<file path="config.mk">
export PLATFORM = ihp-sg13g2
export DESIGN_NAME = ahb_bus_arbiter
export DESIGN_NICKNAME = d
export VERILOG_FILES = /design/src/rtl/ahb_bus_arbiter.sv
export SDC_FILE = /design/constraint.sdc
export NUM_CORES = 1
export LEC_CHECK = 0
export ABC_AREA = 1
export BUFFER_PORTS_ARGS = -buffer_cell sg13g2_buf_2
export CORE_AREA = 25 25 88 91
export CTS_CLUSTER_SIZE = 6
export DETAILED_ROUTE_END_ITERATION = 6
export DIE_AREA = 0 0 113 116
export GPL_TIMING_DRIVEN = 0
export PLACE_DENSITY = 0.68
export SYNTH_ARGS = -nofsm -noshare
export SYNTH_HDL_FRONTEND = slang
export SYNTH_SLANG_ARGS = --single-unit
</file>
<file path="constraint.sdc">
create_clock -name HCLK -period 0.8 [get_ports HCLK]
set_input_delay 0.04 -clock HCLK [delete_from_list [all_inputs] [get_ports HCLK]]
set_output_delay 0.04 -clock HCLK [all_outputs]
set_load 0.01 [all_outputs]
</file>
<file path="src/rtl/ahb_bus_arbiter.sv">
// AHB bus arbiter for NUM_MASTERS masters.
// Fixed-priority or round-robin arbitration (ARB_MODE), burst-aware grant
// hand-over, locked-transfer holding. Define AHB_ARB_SPLIT_EN to add the
// HSPLIT port and SPLIT masking; without it SPLIT behaves like RETRY.
module ahb_bus_arbiter #(
  parameter int NUM_MASTERS    = 2,
  parameter int DEFAULT_MASTER = 0,
  parameter int ARB_MODE       = 0,
  parameter int MW             = 4
) (
  input  logic                   HCLK,
  input  logic                   HRESETn,
  input  logic [NUM_MASTERS-1:0] HBUSREQ,
  input  logic [NUM_MASTERS-1:0] HLOCK,
  input  logic [1:0]             HTRANS,
  input  logic [2:0]             HBURST,
  input  logic                   HREADY,
  input  logic [1:0]             HRESP,
`ifdef AHB_ARB_SPLIT_EN
  input  logic [NUM_MASTERS-1:0] HSPLIT,
`endif
  output logic [NUM_MASTERS-1:0] HGRANT,
  output logic [MW-1:0]          HMASTER,
  output logic                   HMASTLOCK
);

  localparam logic [1:0] TR_IDLE   = 2'b00;
  localparam logic [1:0] TR_NONSEQ = 2'b10;
  localparam logic [1:0] TR_SEQ    = 2'b11;
  localparam logic [1:0] RESP_OKAY = 2'b00;

  localparam logic [2:0] BU_WRAP4  = 3'b010;
  localparam logic [2:0] BU_INCR4  = 3'b011;
  localparam logic [2:0] BU_WRAP8  = 3'b100;
  localparam logic [2:0] BU_INCR8  = 3'b101;
  localparam logic [2:0] BU_WRAP16 = 3'b110;
  localparam logic [2:0] BU_INCR16 = 3'b111;

  localparam logic [NUM_MASTERS-1:0] ONE     = NUM_MASTERS'(1);
  localparam logic [MW-1:0]          DEF_IDX = MW'(DEFAULT_MASTER);
  localparam logic [NUM_MASTERS-1:0] DEF_GNT = ONE << DEFAULT_MASTER;

  typedef enum logic [1:0] {ARB, BURST, LOCKED} state_t;

  state_t                 state_q, state_d;
  logic [NUM_MASTERS-1:0] grant_q, grant_d;
  logic [MW-1:0]          hmaster_q, hmaster_d;
  logic                   hmlock_q, hmlock_d;
  logic [3:0]             cnt_q, cnt_d;
  logic                   rel_q, rel_d;
  logic [MW-1:0]          rr_ptr_q, rr_ptr_d;

  logic [MW-1:0]          owner_idx;
  logic                   lock_g;
  logic [NUM_MASTERS-1:0] req_eff;
  logic [MW-1:0]          arb_idx;
  logic [NUM_MASTERS-1:0] arb_gnt;
  logic [3:0]             burst_len;
  logic                   do_arb;

`ifdef AHB_ARB_SPLIT_EN
  localparam logic [1:0] RESP_SPLIT = 2'b11;

  logic [NUM_MASTERS-1:0] mask_q, mask_d, mask_set;

  // Split mask: set for the address-phase owner on the second SPLIT cycle,
  // cleared by HSPLIT on any edge so a one-cycle strobe is never lost.
  // A fresh set already excludes the master from this edge's arbitration.
  always_comb begin
    mask_set = '0;
    if (HREADY && (HRESP == RESP_SPLIT)) mask_set = ONE << hmaster_q;
    mask_d  = (mask_q | mask_set) & ~HSPLIT;
    req_eff = HBUSREQ & ~(mask_q | mask_set);
  end

  // Split mask register
  always_ff @(posedge HCLK or negedge HRESETn) begin
    if (!HRESETn) mask_q <= '0;
    else          mask_q <= mask_d;
  end
`else
  // Without split support every request is eligible
  always_comb begin
    req_eff = HBUSREQ;
  end
`endif

  // Index of the currently granted master and its lock request
  always_comb begin
    owner_idx = DEF_IDX;
    for (int i = 0; i < NUM_MASTERS; i++) begin
      if (grant_q[i]) owner_idx = MW'(i);
    end
    lock_g = |(HLOCK & grant_q);
  end

  // Arbitration: lowest index (fixed) or first requester after the RR pointer;
  // the loops run from lowest to highest priority so the last hit wins.
  always_comb begin
    int                     c;
    logic [NUM_MASTERS-1:0] rot;
    c       = 0;
    rot     = '0;
    arb_idx = DEF_IDX;
    if (ARB_MODE == 0) begin
      for (int i = NUM_MASTERS - 1; i >= 0; i--) begin
        if (req_eff[i]) arb_idx = MW'(i);
      end
    end else begin
      for (int k = NUM_MASTERS; k >= 1; k--) begin
        c = int'(rr_ptr_q) + k;
        if (c >= NUM_MASTERS) c = c - NUM_MASTERS;
        rot = req_eff >> c;
        if (rot[0]) arb_idx = MW'(c);
      end
    end
    arb_gnt = ONE << arb_idx;
  end

  // Remaining-beat count to load for fixed-length bursts (0 = not held)
  always_comb begin
    case (HBURST)
      BU_WRAP4,  BU_INCR4:  burst_len = 4'd3;
      BU_WRAP8,  BU_INCR8:  burst_len = 4'd7;
      BU_WRAP16, BU_INCR16: burst_len = 4'd15;
      default:              burst_len = 4'd0;
    endcase
  end

  // Next-state logic; nothing moves unless the bus accepts a transfer
  always_comb begin
    state_d   = state_q;
    grant_d   = grant_q;
    hmaster_d = hmaster_q;
    hmlock_d  = hmlock_q;
    cnt_d     = cnt_q;
    rel_d     = rel_q;
    rr_ptr_d  = rr_ptr_q;
    do_arb    = 1'b0;
    if (HREADY) begin
      hmaster_d = owner_idx;
      hmlock_d  = lock_g;
      case (state_q)
        ARB: begin
          if (lock_g) begin
            state_d = LOCKED;
            rel_d   = 1'b0;
          end else if ((HTRANS == TR_NONSEQ) && (burst_len != 4'd0)) begin
            state_d = BURST;
            cnt_d   = burst_len;
          end else begin
            do_arb = 1'b1;
          end
        end
        BURST: begin
          if ((HRESP != RESP_OKAY) || (HTRANS == TR_IDLE) || (HTRANS == TR_NONSEQ)) begin
            state_d = ARB;
            do_arb  = 1'b1;
          end else if (HTRANS == TR_SEQ) begin
            if (cnt_q != 4'd0) cnt_d = cnt_q - 4'd1;
            // Hand over once the penultimate beat is accepted
            if (cnt_q <= 4'd2) begin
              state_d = ARB;
              do_arb  = 1'b1;
            end
          end
        end
        LOCKED: begin
          if (rel_q) begin
            state_d = ARB;
            rel_d   = 1'b0;
            do_arb  = 1'b1;
          end else if (!lock_g) begin
            rel_d = 1'b1;
          end
        end
        default: begin
          state_d = ARB;
        end
      endcase
      if (do_arb) begin
        grant_d = arb_gnt;
        if (arb_gnt != grant_q) rr_ptr_d = arb_idx;
      end
    end
  end

  // State and output registers
  always_ff @(posedge HCLK or negedge HRESETn) begin
    if (!HRESETn) begin
      state_q   <= ARB;
      grant_q   <= DEF_GNT;
      hmaster_q <= DEF_IDX;
      hmlock_q  <= 1'b0;
      cnt_q     <= 4'd0;
      rel_q     <= 1'b0;
      rr_ptr_q  <= DEF_IDX;
    end else begin
      state_q   <= state_d;
      grant_q   <= grant_d;
      hmaster_q <= hmaster_d;
      hmlock_q  <= hmlock_d;
      cnt_q     <= cnt_d;
      rel_q     <= rel_d;
      rr_ptr_q  <= rr_ptr_d;
    end
  end

  assign HGRANT    = grant_q;
  assign HMASTER   = hmaster_q;
  assign HMASTLOCK = hmlock_q;

endmodule

</file>
Word level (Yosys, flattened, before mapping)
Index checks and enable logic that the tools add are counted.
{"block": "classes", "addsub": 1, "multipliers": 0, "div_mod_pow": 0, "order_cmp": 1, "eq_ne": 20, "shift": 1, "n_mux": 29, "n_bitwise": 1, "n_reduce_logical": 18}
{"op": "$mux 4", "count": 6}
{"op": "$ne 2x2->1 const B", "count": 7}
{"op": "$eq 3x3->1 const B", "count": 4}
{"op": "$mux 1", "count": 12}
{"op": "$mux 2", "count": 6}
{"op": "$pmux 4 s3", "count": 1}
{"op": "$ne 3x3->1 const B", "count": 3}
{"op": "$pmux 4 s2", "count": 1}
{"op": "$reduce_bool 4->1", "count": 2}
{"op": "$reduce_or 2->1", "count": 4}
{"op": "$reduce_and 7->1", "count": 1}
{"op": "$eq 2x2->1 const B", "count": 3}
{"op": "$eq 3x2->1 const B", "count": 2}
{"op": "$pmux 2 s3", "count": 1}
{"op": "$reduce_bool 2->1", "count": 3}
{"op": "$reduce_and 5->1", "count": 1}
{"op": "$le 4x2->1 const B", "count": 1}
{"op": "$logic_not 2->1", "count": 2}
{"op": "$shl 1x4->2 const A", "count": 1}
{"op": "$sub 4x1->4 const B", "count": 1}
{"op": "$pmux 1 s3", "count": 1}
{"op": "$reduce_and 3->1", "count": 1}
{"op": "$and 2x2->2", "count": 1}
{"op": "$eq 2x1->1 const B", "count": 1}
{"op": "4 further kinds", "count": 5}
{"block": "word_totals", "ff_bits": 14, "latch_bits": 0, "ramBits": 0, "rom_bits": 0, "inputBits": 14, "output_inout_bits": 7, "word_cells": 77, "mem_count": 0}

Longest topological paths before layout
Gate-level depths: netlist of run 1.
{"block": "depth", "word_depth": 10, "ltp_mapped": 9, "depth_no_buf": 9}

Least setup slack after synthesis of run 1
No wires, ideal clock.
{"block": "synth_timing", "kind": "reg2reg", "from": "reg state_q[1]", "to": "reg grant_q[1], in the netlist HGRANT[1]", "setup_time_ns": 0.119, "t_arrival_ns": 0.684, "setup_slack_ns": -0.004, "stages_incl_launch_ff": 9, "n_path_buf": 0, "synth_period_minus_slack_ns": 0.804, "path_cell_list": "dfrbpq_1 > nor2_2 > nand3_1 > nor2_2 > nor2b_1 > nand2_2 > nand2_1 > nand2_1 > nand2_1"}
{"block": "synth_between", "elab_chain_len": 4}
{"item": "start, declared", "line": "45", "source": "state_t state_q, state_d;"}
{"item": "start signal, assigned", "line": "199", "source": "state_q <= state_d;"}
{"item": "$eq 2x2->1 (tied with other cells)", "line": "143", "source": "case (state_q)"}
{"item": "$pmux 1 s3 *", "line": "143"}
{"item": "$mux 1 *", "line": "140", "source": "if (HREADY) begin"}
{"item": "$reduce_and 2->1 (no source line) *"}
{"item": "end signal, assigned", "line": "200", "source": "grant_q <= grant_d;"}
{"item": "end, declared", "line": "46", "source": "logic [NUM_MASTERS-1:0] grant_q, grant_d;"}
Every way passes the cells marked *; elsewhere a longest branch is shown, timed or not. The select of a mux whose other input is x is not followed.
A chain may end at the register's enable or synchronous reset.

Final worst setup path of run 1
{"block": "layout_timing", "from": "reg state_q[1]", "to": "reg cnt_q[0]"}
{"block": "layout_between", "elab_chain_len": 3}
{"item": "$eq 2x1->1 / $logic_not 2->1 (equally long branches)", "line": "143"}
{"item": "$ne 2x2->1 (no source line) / $reduce_bool 2->1 (equally long branches)"}
{"item": "$reduce_and 7->1 (no source line)"}
{"item": "end signal, assigned", "line": "203", "source": "cnt_q <= cnt_d;"}
{"item": "end, declared", "line": "49", "source": "logic [3:0] cnt_q, cnt_d;"}
Several ways; a longest one is shown, not always the timed one.

==> impl_metrics.toml, run 1 <==
[global_routing]
grt_first_pass_wirelength_mm = 4.132
grt.overflow.total = 0
global_route.usage.total_pct = 2.873
number_of_antenna_violations_at_the_first_check_in_global_routing = 0
grt_max_degree = 9
first_global_vias = 703

[floorplan]
tapCellCount = 0
die_w_um = 113
core_area_sq_mm = 0.004010
initial_core_util_pct = 32.90
floorplan.rows = 17
die_height_um = 116
num_io_pins = 21
die_area_sq_mm = 0.01311

[clock_tree]
cts_num_sinks = 11
cts_made_buffers = 3
cts_htree_levels = 1
clock_latency_ps = 170
clock_path_buffers = 2
cts.reportedPaths.clkPinSlew_ps = 70
post_cts_hold_buffer_count = 0
cts_root_buf = "sg13g2_buf_2"
cts_tree = "built"

[layout]
layout.cells.non_filler = 139
p_r_area_growth_vs_syn_pct = 28.06
final_layout_net_count = 154
postLayoutCoreUtil_pct = 42.13
fillCellCount = 266
final_cell_area_sq_mm = 0.001689
antennaDiodeCount = 0
drive_above_1_share_pct = 40.29

[pwr]
power.internal_w = 0.001590
total_power_w = 0.002346
power_frac_seq_pct = 52.6
clock_power_share_pct = 8.3
power_switching_w = 0.0007558
power_frac_comb_pct = 39.1
sw_frac_of_total_pct = 32.21
power-per-cell-area_mw_per_mm2 = 1389
cellLeakagePower_nw = 151.3
irDropWorstVdd_uv = 12870

[critical_path]
timing.critical_path.cells = "buf_2, nor2_2, buf_1, nand2_2, nor2b_2, nand2_1, nand2_1"
criticalPathCategory = "flip-flop to flip-flop"
crit_fanout = 5
startpoint_type = "flip-flop"
timing.critical_path.required_ps = 860
critical_path.startpoint = "state_q[1]$_DFFE_PN0P_"
path_delay_family = "simple AND/OR/NAND/NOR gates"
cp_data_arrival_time_ps = 970
crit_path_end_kind = "flip-flop"
timing.rr.start = "state_q[1]$_DFFE_PN0P_"
critPathSlowestCell = "sg13g2_dfrbpq_2"
path_buf_inv = 2
crit_path_frequent_cell = "sg13g2_nand2_1"
slowest_delay_ps = 220

[routing]
post_drt_wl_per_cell_um = 19.75
antenna_violating_nets_left = 0
post_drt_via_cell_ratio = 5.180
postRouteWirelength_mm = 2.745
drt_pre_antenna_iters = 4
route.detailed.drc = 0
detailedRoute.firstIterationViolations = 36
dr_total_vias = 720

[timing]
finalSetupViolations = 9
setup_repair_after_global_routing_missed_its_margin = "yes"
maxSlewViolCount = 0
fin_tns_setup_ps = -718.5
relSlewSlack_pct = 91.05
fin_worst_skew_ps = 6.700
drv_fanout = 0
tightestPinTransition_ps = 224.4
final-hold-violation-count = 0
min_period_ps = 908.9
achievable-frequency_mhz = 1100
finalCritPeriodShare_pct = 113.6
fin_ws_ps = -108.9

[placed_design]
gp_congestion = 0.4847
detailed_place_hpwl_mm = 2.060
placed_cell_area_sq_mm = 0.001490
dp.cells = 122
buffer_ports.inserted = 16

[synth]
syn-mean-instance-area_sq_um = 12.81
synth.cell_area_sq_mm = 0.001319
seq_area_frac_synth_pct = 40.85
synth_ff_type = "sg13g2_dfrbpq_1"
postSynthCellCount = 103
synth_most_common_cell = "sg13g2_nand2_1"
synth_top_cell_by_area = "sg13g2_dfrbpq_1"
netlist-cell-type-count = 20
yosysWarnings = 1
yosys-top-cells-count = "sg13g2_nand2_1, sg13g2_dfrbpq_1, sg13g2_nand3_1, sg13g2_inv_1"
synthTopCellsByArea = "sg13g2_dfrbpq_1, sg13g2_nand2_1, sg13g2_nand3_1"
synth.top_cell.area_share_pct = 40.85
synth-seq-cells = 11

[run_status]
failed_checks = "negative setup slack"
status = "finished, violations left"

[flow_run]
maxCapViolations = 0

[worst_hold_path]
min-delay-path-class = "primary input to asynchronous set/reset pin"
==> power groups by stage <==
stage | sequential (W) | combinational, W | clock (W)
after floorplan | 0.00119 | 0.000512 | 0
after global placement | 0.00121 | 0.000693 | 0
after detailed placement | 0.00121 | 0.000706 | 0
after CTS | 0.00121 | 0.000792 | 0.000202
after global routing | 0.00125 | 0.00103 | 0.000226
final | 0.00123 | 0.000917 | 0.000195
==> what timing repair did <==
| action | in CTS | in global routing |
|---|---|---|
| setup endpoints to repair | 8 | 9 |
| pin swaps | 4 | 9 |
| resized for setup | 8 | 16 |
| setup buffers | 8 | 5 |
==> layout make-up <==
type,count,area (sq um),area share (%)
inverter,10,68.95,4.082
timing repair buffer,30,250.4,14.82
clock inverter,1,5.443,0.3222
buffer,3,21.77,1.289
tie,3,21.77,1.289
multi-input combinational,78,742.1,43.93
clock buffer,3,27.22,1.611
sequential,11,551.6,32.65
==> cells by family after synthesis <==
logic type | synth area share [%]
AND/OR/NAND/NOR | 44.57
buffers and inverters | 6.465
flip-flops | 40.85
AO/OA/AOI/OAI | 4.814
multiplexers | 2.751
other | 0.5502
==> layer usage <==
metal   track usage [%]  vias up  routed length (um)
Metal5                0        -                   0
Metal4                0        0                  55
Metal3            4.255       17                 991
Metal2            7.560      303                1698
Metal1                -      400                   -
==> state kept, by name, summed over array words and instances (netlist names) <==
name and cells:
HGRANT 2, HMASTER 1, HMASTLOCK 1, cnt_q 4, rel_q 1, state_q 2
==> cells in the final DEF (no fill, tap or decap) <==
cell type        Yosys  routed
sg13g2_buf_1         3      15
sg13g2_o21ai_1       5       5
sg13g2_nor2_2        3       4
sg13g2_nor3_2        2       3
sg13g2_inv_4         1       2
sg13g2_dfrbpq_1     11       4
sg13g2_nor2b_1       2       1
sg13g2_inv_1         7       7
sg13g2_nand2_1      35      24
sg13g2_a21oi_1       2       2
sg13g2_buf_2         0      21
sg13g2_nand2b_2      1       1
sg13g2_tielo         1       3
sg13g2_nor2b_2       1       2
sg13g2_inv_2         2       2
sg13g2_nand3_1      11      11
sg13g2_nand2b_1      5       5
sg13g2_mux2_1        2       2
sg13g2_nand2_2       3      14
sg13g2_nor2_1        5       4
sg13g2_dfrbpq_2      0       7
==> path summary, 6_finish.rpt <==
kind / slack, ps / to / depth (start not counted)
max: -110 / cnt_q[0]$_DFFE_PN0P_ / 7
min: 70 / state_q[1]$_DFFE_PN0P_ / 1
max reg2reg: -110 / cnt_q[0]$_DFFE_PN0P_ / 7
min reg2reg: 320 / HGRANT[1]$_DFFE_PN0P_ / 2
max in group asynchronous: 440 / HMASTLOCK$_DFFE_PN0P_ / 2
min in group HCLK: 70 / HGRANT[0]$_DFFE_PN1P_ / 4
==> metrics by stage <==
step,worst slack [ps],hold WS [ps]
6_report,-108.9,65.19
3_5_place_dp,-116.7,246.3
4_1_cts,-59.77,65.36
3_3_place_gp,-93.23,255.5
5_1_grt,-155.8,51.98
2_1_floorplan,4.754,137.0
No activity file was read; power rests on OpenSTA's default activity.
==> run 2, diff against run 1 <==
==> constraint.sdc (replaced) <==
create_clock -name HCLK -period 0.8 [get_ports HCLK]
set_input_delay 0.12 -clock HCLK [delete_from_list [all_inputs] [get_ports HCLK]]
set_output_delay 0.12 -clock HCLK [all_outputs]
set_load 0.01 [all_outputs]
==> impl_metrics.toml, run 2 (synthesis results as in run 1) <==
[timing]
tightestPinTransition_ps = 224.4
achievable-frequency_mhz = 1100
finalSetupViolations = 9
fin_worst_skew_ps = 6.700
setup_repair_after_global_routing_missed_its_margin = "yes"
maxSlewViolCount = 0
final-hold-violation-count = 0
min_period_ps = 908.9
fin_ws_ps = -108.9
fin_hold_ws_ps = 145.2
relSlewSlack_pct = 91.05
finalCritPeriodShare_pct = 113.6
drv_fanout = 0

[pwr]
power_switching_w = 0.0007558
irDropWorstVdd_uv = 12870
power_frac_seq_pct = 52.6
cellLeakagePower_nw = 151.3
power.internal_w = 0.001590
clock_power_share_pct = 8.3
sw_frac_of_total_pct = 32.21
power-per-cell-area_mw_per_mm2 = 1389
power_frac_comb_pct = 39.1

[global_routing]
grt_first_pass_wirelength_mm = 4.132
number_of_antenna_violations_at_the_first_check_in_global_routing = 0
grt_max_degree = 9
global_route.usage.total_pct = 2.873
first_global_vias = 703
grt.overflow.total = 0

[routing]
antenna_violating_nets_left = 0
dr_total_vias = 720
drt_pre_antenna_iters = 4
route.detailed.drc = 0
detailedRoute.firstIterationViolations = 36
postRouteWirelength_mm = 2.745
post_drt_via_cell_ratio = 5.180
post_drt_wl_per_cell_um = 19.75

[clock_tree]
cts_htree_levels = 1
cts_tree = "built"
cts_root_buf = "sg13g2_buf_2"
post_cts_hold_buffer_count = 0
clock_path_buffers = 2
cts.reportedPaths.clkPinSlew_ps = 70
clock_latency_ps = 170
cts_made_buffers = 3
cts_num_sinks = 11

[layout]
antennaDiodeCount = 0
layout.cells.non_filler = 139
most_common_library_cell_in_the_layout_ignoring_fill_and_taps = "sg13g2_nand2_1"
fillCellCount = 266
p_r_area_growth_vs_syn_pct = 28.06
final_cell_area_sq_mm = 0.001689
mostFrequentLayoutCells = "sg13g2_nand2_1, sg13g2_buf_2, sg13g2_buf_1, sg13g2_nand2_2, sg13g2_nand3_1"
drive_above_1_share_pct = 40.29
largest_reg_flops = 4
registers.top_by_ff_count = "cnt_q"
postLayoutCoreUtil_pct = 42.13
final_layout_net_count = 154

[critical_path]
timing.critical_path.required_ps = 860
timing.rr.start = "state_q[1]$_DFFE_PN0P_"
cp_data_arrival_time_ps = 970
startpoint_type = "flip-flop"
criticalPathCategory = "flip-flop to flip-flop"
critical_path.startpoint = "state_q[1]$_DFFE_PN0P_"
crit_fanout = 5
crit_path_end_kind = "flip-flop"

[placed_design]
placed_cell_area_sq_mm = 0.001490
detailed_place_hpwl_mm = 2.060
buffer_ports.inserted = 16
dp.cells = 122
gp_congestion = 0.4847

[flow_run]
maxCapViolations = 0

[floorplan]
initial_core_util_pct = 32.90
die_height_um = 116
num_io_pins = 21
die_area_sq_mm = 0.01311
core_area_sq_mm = 0.004010
die_w_um = 113
tapCellCount = 0
floorplan.rows = 17

[worst_hold_path]
min-delay-path-class = "primary input to asynchronous set/reset pin"

[run_status]
status = "finished, violations left"
failed_checks = "negative setup slack"
-- run 2: cell counts in the layout (fill, tap and decap cells not counted) --
No cell type changed its count.
-- run 2: through the flow --
stage / worst slack, ps / power (W) / TNS (ps)
after floorplan: 4.754 / 0.001702 / 0
after global placement: -93.23 / 0.001899 / -570.3
after detailed placement: -116.7 / 0.001913 / -679.8
after CTS: -59.77 / 0.002208 / -332.1
after global routing: -155.8 / 0.002508 / -1191
final: -108.9 / 0.002346 / -718.5
-- run 2: critical path, stage by stage, from the launching register on --
cell             delay (ps)
sg13g2_dfrbpq_2         220
sg13g2_buf_2             80
sg13g2_nor2_2           120
sg13g2_buf_1            110
sg13g2_nand2_2           60
sg13g2_nor2b_2          110
sg13g2_nand2_1           40
sg13g2_nand2_1           50
-- run 2: metal layers --
metal   global-route usage, %  wire (um)  vias up  share of wire (%)
Metal5                      0          0        -                  0
Metal4                      0         55        0                2.0
Metal3                  4.255        991       17                 36
Metal2                  7.560       1698      303                 62
Metal1                      -          -      400                  -
-- run 2: path summary, 6_finish.rpt --
kind / to / slack (ps) / cells after the start
worst max-delay path: cnt_q[0]$_DFFE_PN0P_ / -110 / 7
worst min-delay path: state_q[1]$_DFFE_PN0P_ / 150 / 1
worst max register to register: cnt_q[0]$_DFFE_PN0P_ / -110 / 7
worst min register to register: HGRANT[1]$_DFFE_PN0P_ / 320 / 2
max in group asynchronous: HMASTLOCK$_DFFE_PN0P_ / 360 / 2
min in group HCLK: HGRANT[0]$_DFFE_PN1P_ / 150 / 4
-- run 2: cell type report --
cell class                      instances  area (sq um)  share of cell area [%]
Buffer                                  3         21.77                   1.289
Clock inverter                          1         5.443                  0.3222
Inverter                               10         68.95                   4.082
Clock buffer                            3         27.22                   1.611
Tie cell                                3         21.77                   1.289
Multi-Input combinational cell         78         742.1                   43.93
Sequential cell                        11         551.6                   32.65
Timing Repair Buffer                   30         250.4                   14.82
-- run 2: timing repair --
action                                  4_1_cts  5_1_grt
gates resized for setup                       8       16
hold endpoints to repair                      0        0
endpoints found under the setup margin        8        9
pin swaps                                     4        9
setup buffers                                 8        5
-- run 2: power groups by stage --
stage / Clock (W) / Sequential [W] / Combinational (W)
after floorplan: 0 / 0.00119 / 0.000512
after global placement: 0 / 0.00121 / 0.000693
after detailed placement: 0 / 0.00121 / 0.000706
after CTS: 0.000202 / 0.00121 / 0.000792
after global routing: 0.000226 / 0.00125 / 0.00103
final: 0.000195 / 0.00123 / 0.000917
==> run 3, diff against run 2 <==
RECOVER_POWER = 25   (was not set)
==> impl_metrics.toml, run 3 (synthesis results as in run 1) <==
[layout]
final_layout_net_count = 154
registers.top_by_ff_count = "cnt_q"
mostFrequentLayoutCells = "sg13g2_nand2_1, sg13g2_buf_2, sg13g2_buf_1, sg13g2_nand2_2, sg13g2_nand3_1"
antennaDiodeCount = 0
fillCellCount = 265
largest_reg_flops = 4
postLayoutCoreUtil_pct = 42.08
drive_above_1_share_pct = 39.57
p_r_area_growth_vs_syn_pct = 27.92
most_common_library_cell_in_the_layout_ignoring_fill_and_taps = "sg13g2_nand2_1"

[routing]
metal4WireLength_um = 52
antenna_violating_nets_left = 0
route.detailed.drc = 0
post_drt_via_cell_ratio = 5.137
dr_total_vias = 714
post_drt_wl_per_cell_um = 19.73
postRouteWirelength_mm = 2.743
wl_metal2_mm = 1.698
drt_pre_antenna_iters = 4
detailedRoute.firstIterationViolations = 37
metal3_wirelength_um = 992

[timing]
fin_ws_ps = -110.6
relSlewSlack_pct = 91.16
finalCritPeriodShare_pct = 113.8
finalSetupViolations = 9
maxSlewViolCount = 0
achievable-frequency_mhz = 1098
fin_worst_skew_ps = 6.579
final-hold-violation-count = 0
min_period_ps = 910.6
fin_hold_ws_ps = 153.3
tightestPinTransition_ps = 221.7
setup_repair_after_global_routing_missed_its_margin = "yes"
drv_fanout = 0

[critical_path]
startpoint_type = "flip-flop"
regToRegSetupSlack_ps = -110
r2r-end = "cnt_q[0]$_DFFE_PN0P_"
critical_path.startpoint = "state_q[1]$_DFFE_PN0P_"
crit_path_end_kind = "flip-flop"
criticalPathCategory = "flip-flop to flip-flop"
timing.critical_path.to = "cnt_q[0]$_DFFE_PN0P_"
ff2ff_path_depth = 7
cp_data_arrival_time_ps = 970
timing.rr.start = "state_q[1]$_DFFE_PN0P_"
timing.critical_path.required_ps = 860
crit_fanout = 5

[global_routing]
grt_first_pass_wirelength_mm = 4.132
number_of_antenna_violations_at_the_first_check_in_global_routing = 0
grt_max_degree = 9
global_route.peak_usage_layer = "Metal2"
groute.layer.metal2.usage_pct = 7.560
grt.overflow.total = 0
global_route.usage.total_pct = 2.873
first_global_vias = 703
metal4_global_route_usage_pct = 0
metal3_usage_pct = 4.255

[floorplan]
tapCellCount = 0
initial_core_util_pct = 32.90
die_w_um = 113
die_height_um = 116
floorplan.rows = 17
die_area_sq_mm = 0.01311
core_area_sq_mm = 0.004010
num_io_pins = 21

[placed_design]
detailed_place_hpwl_mm = 2.060
gp_congestion = 0.4847
buffer_ports.inserted = 16

[pwr]
sw_frac_of_total_pct = 32.18
power.internal_w = 0.001590
clock_power_share_pct = 8.3
power_frac_seq_pct = 52.6
power_frac_comb_pct = 39.1
cellLeakagePower_nw = 151.6
irDropWorstVdd_uv = 12060
power-per-cell-area_mw_per_mm2 = 1389
power_switching_w = 0.0007543

[flow_run]
maxCapViolations = 0

[clock_tree]
clock_latency_ps = 170
cts_htree_levels = 1
cts_tree = "built"
cts.reportedPaths.clkPinSlew_ps = 70
cts_made_buffers = 3
cts_num_sinks = 11
post_cts_hold_buffer_count = 0
clock_path_buffers = 2
cts_root_buf = "sg13g2_buf_2"

[worst_hold_path]
min-delay-path-class = "primary input to flip-flop"

[run_status]
failed_checks = "negative setup slack"
status = "finished, violations left"
[run 3: cell types whose count changed in the layout (fill, tap and decap cells not counted)]
| cell | delta |
|---|---|
| sg13g2_buf_2 | -1 |
| sg13g2_buf_1 | +1 |
[run 3: metrics by stage]
stage | instances | instance area [sq um] | total power (W) | setup TNS, ps | setup WS (ps)
after floorplan | 105 | 1337 | 0.001702 | 0 | 4.754
after global placement | 121 | 1482 | 0.001899 | -570.3 | -93.23
after detailed placement | 122 | 1490 | 0.001913 | -679.8 | -116.7
after CTS | 134 | 1602 | 0.002208 | -332.1 | -59.77
after global routing | 139 | 1687 | 0.002507 | -1191 | -155.8
final | 139 | 1687 | 0.002344 | -733.0 | -110.6
[run 3: layout make-up]
| type | instances | area (sq um) | area share, % |
|---|---|---|---|
| plain buffers | 3 | 21.77 | 1.290 |
| clock buffers | 3 | 27.22 | 1.613 |
| clock inverters | 1 | 5.443 | 0.3226 |
| inverters | 10 | 68.95 | 4.086 |
| multi-input cells | 78 | 742.1 | 43.98 |
| flip-flops and latches | 11 | 551.6 | 32.69 |
| tie cells | 3 | 21.77 | 1.290 |
| repair buffers | 30 | 248.6 | 14.73 |
[run 3: worst max-delay path, cell delays in order (launching register included)]
cell	delay, ps
sg13g2_dfrbpq_2	220
sg13g2_buf_2	80
sg13g2_nor2_2	120
sg13g2_buf_1	110
sg13g2_nand2_2	60
sg13g2_nor2b_2	110
sg13g2_nand2_1	40
sg13g2_nand2_1	50
[run 3: worst min-delay path by stage]
stage | startpoint | endpoint | slack (ps) | depth (start not counted)
3_3_place_gp | HGRANT[0]$_DFFE_PN1P_ | HGRANT[0]$_DFFE_PN1P_ | 290 | 2
3_5_place_dp | HGRANT[0]$_DFFE_PN1P_ | HGRANT[0]$_DFFE_PN1P_ | 290 | 2
4_1_cts | HRESETn | state_q[1]$_DFFE_PN0P_ | 150 | 1
2_1_floorplan | HRESETn | HGRANT[0]$_DFFE_PN1P_ | 220 | 0
6_report | HBUSREQ[0] | HGRANT[0]$_DFFE_PN1P_ | 150 | 4
5_1_grt | HBUSREQ[0] | HGRANT[0]$_DFFE_PN1P_ | 160 | 4
[run 3: metal layers]
layer,vias to the layer above,part of all wire [%]
Metal5,-,0
Metal4,0,1.9
Metal3,13,36
Metal2,302,62
Metal1,399,-
[run 3: power by group through the flow]
stage	sequential [W]	combinational (W)	clock [W]
after floorplan	0.00119	0.000512	0
after global placement	0.00121	0.000693	0
after detailed placement	0.00121	0.000706	0
after CTS	0.00121	0.000792	0.000202
after global routing	0.00125	0.00103	0.000226
final	0.00123	0.000917	0.000195
[run 3: what timing repair did]
item | in CTS | in global routing
setup endpoints to repair | 8 | 9
resized for setup | 8 | 16
pin swaps | 4 | 9
setup buffers | 8 | 5
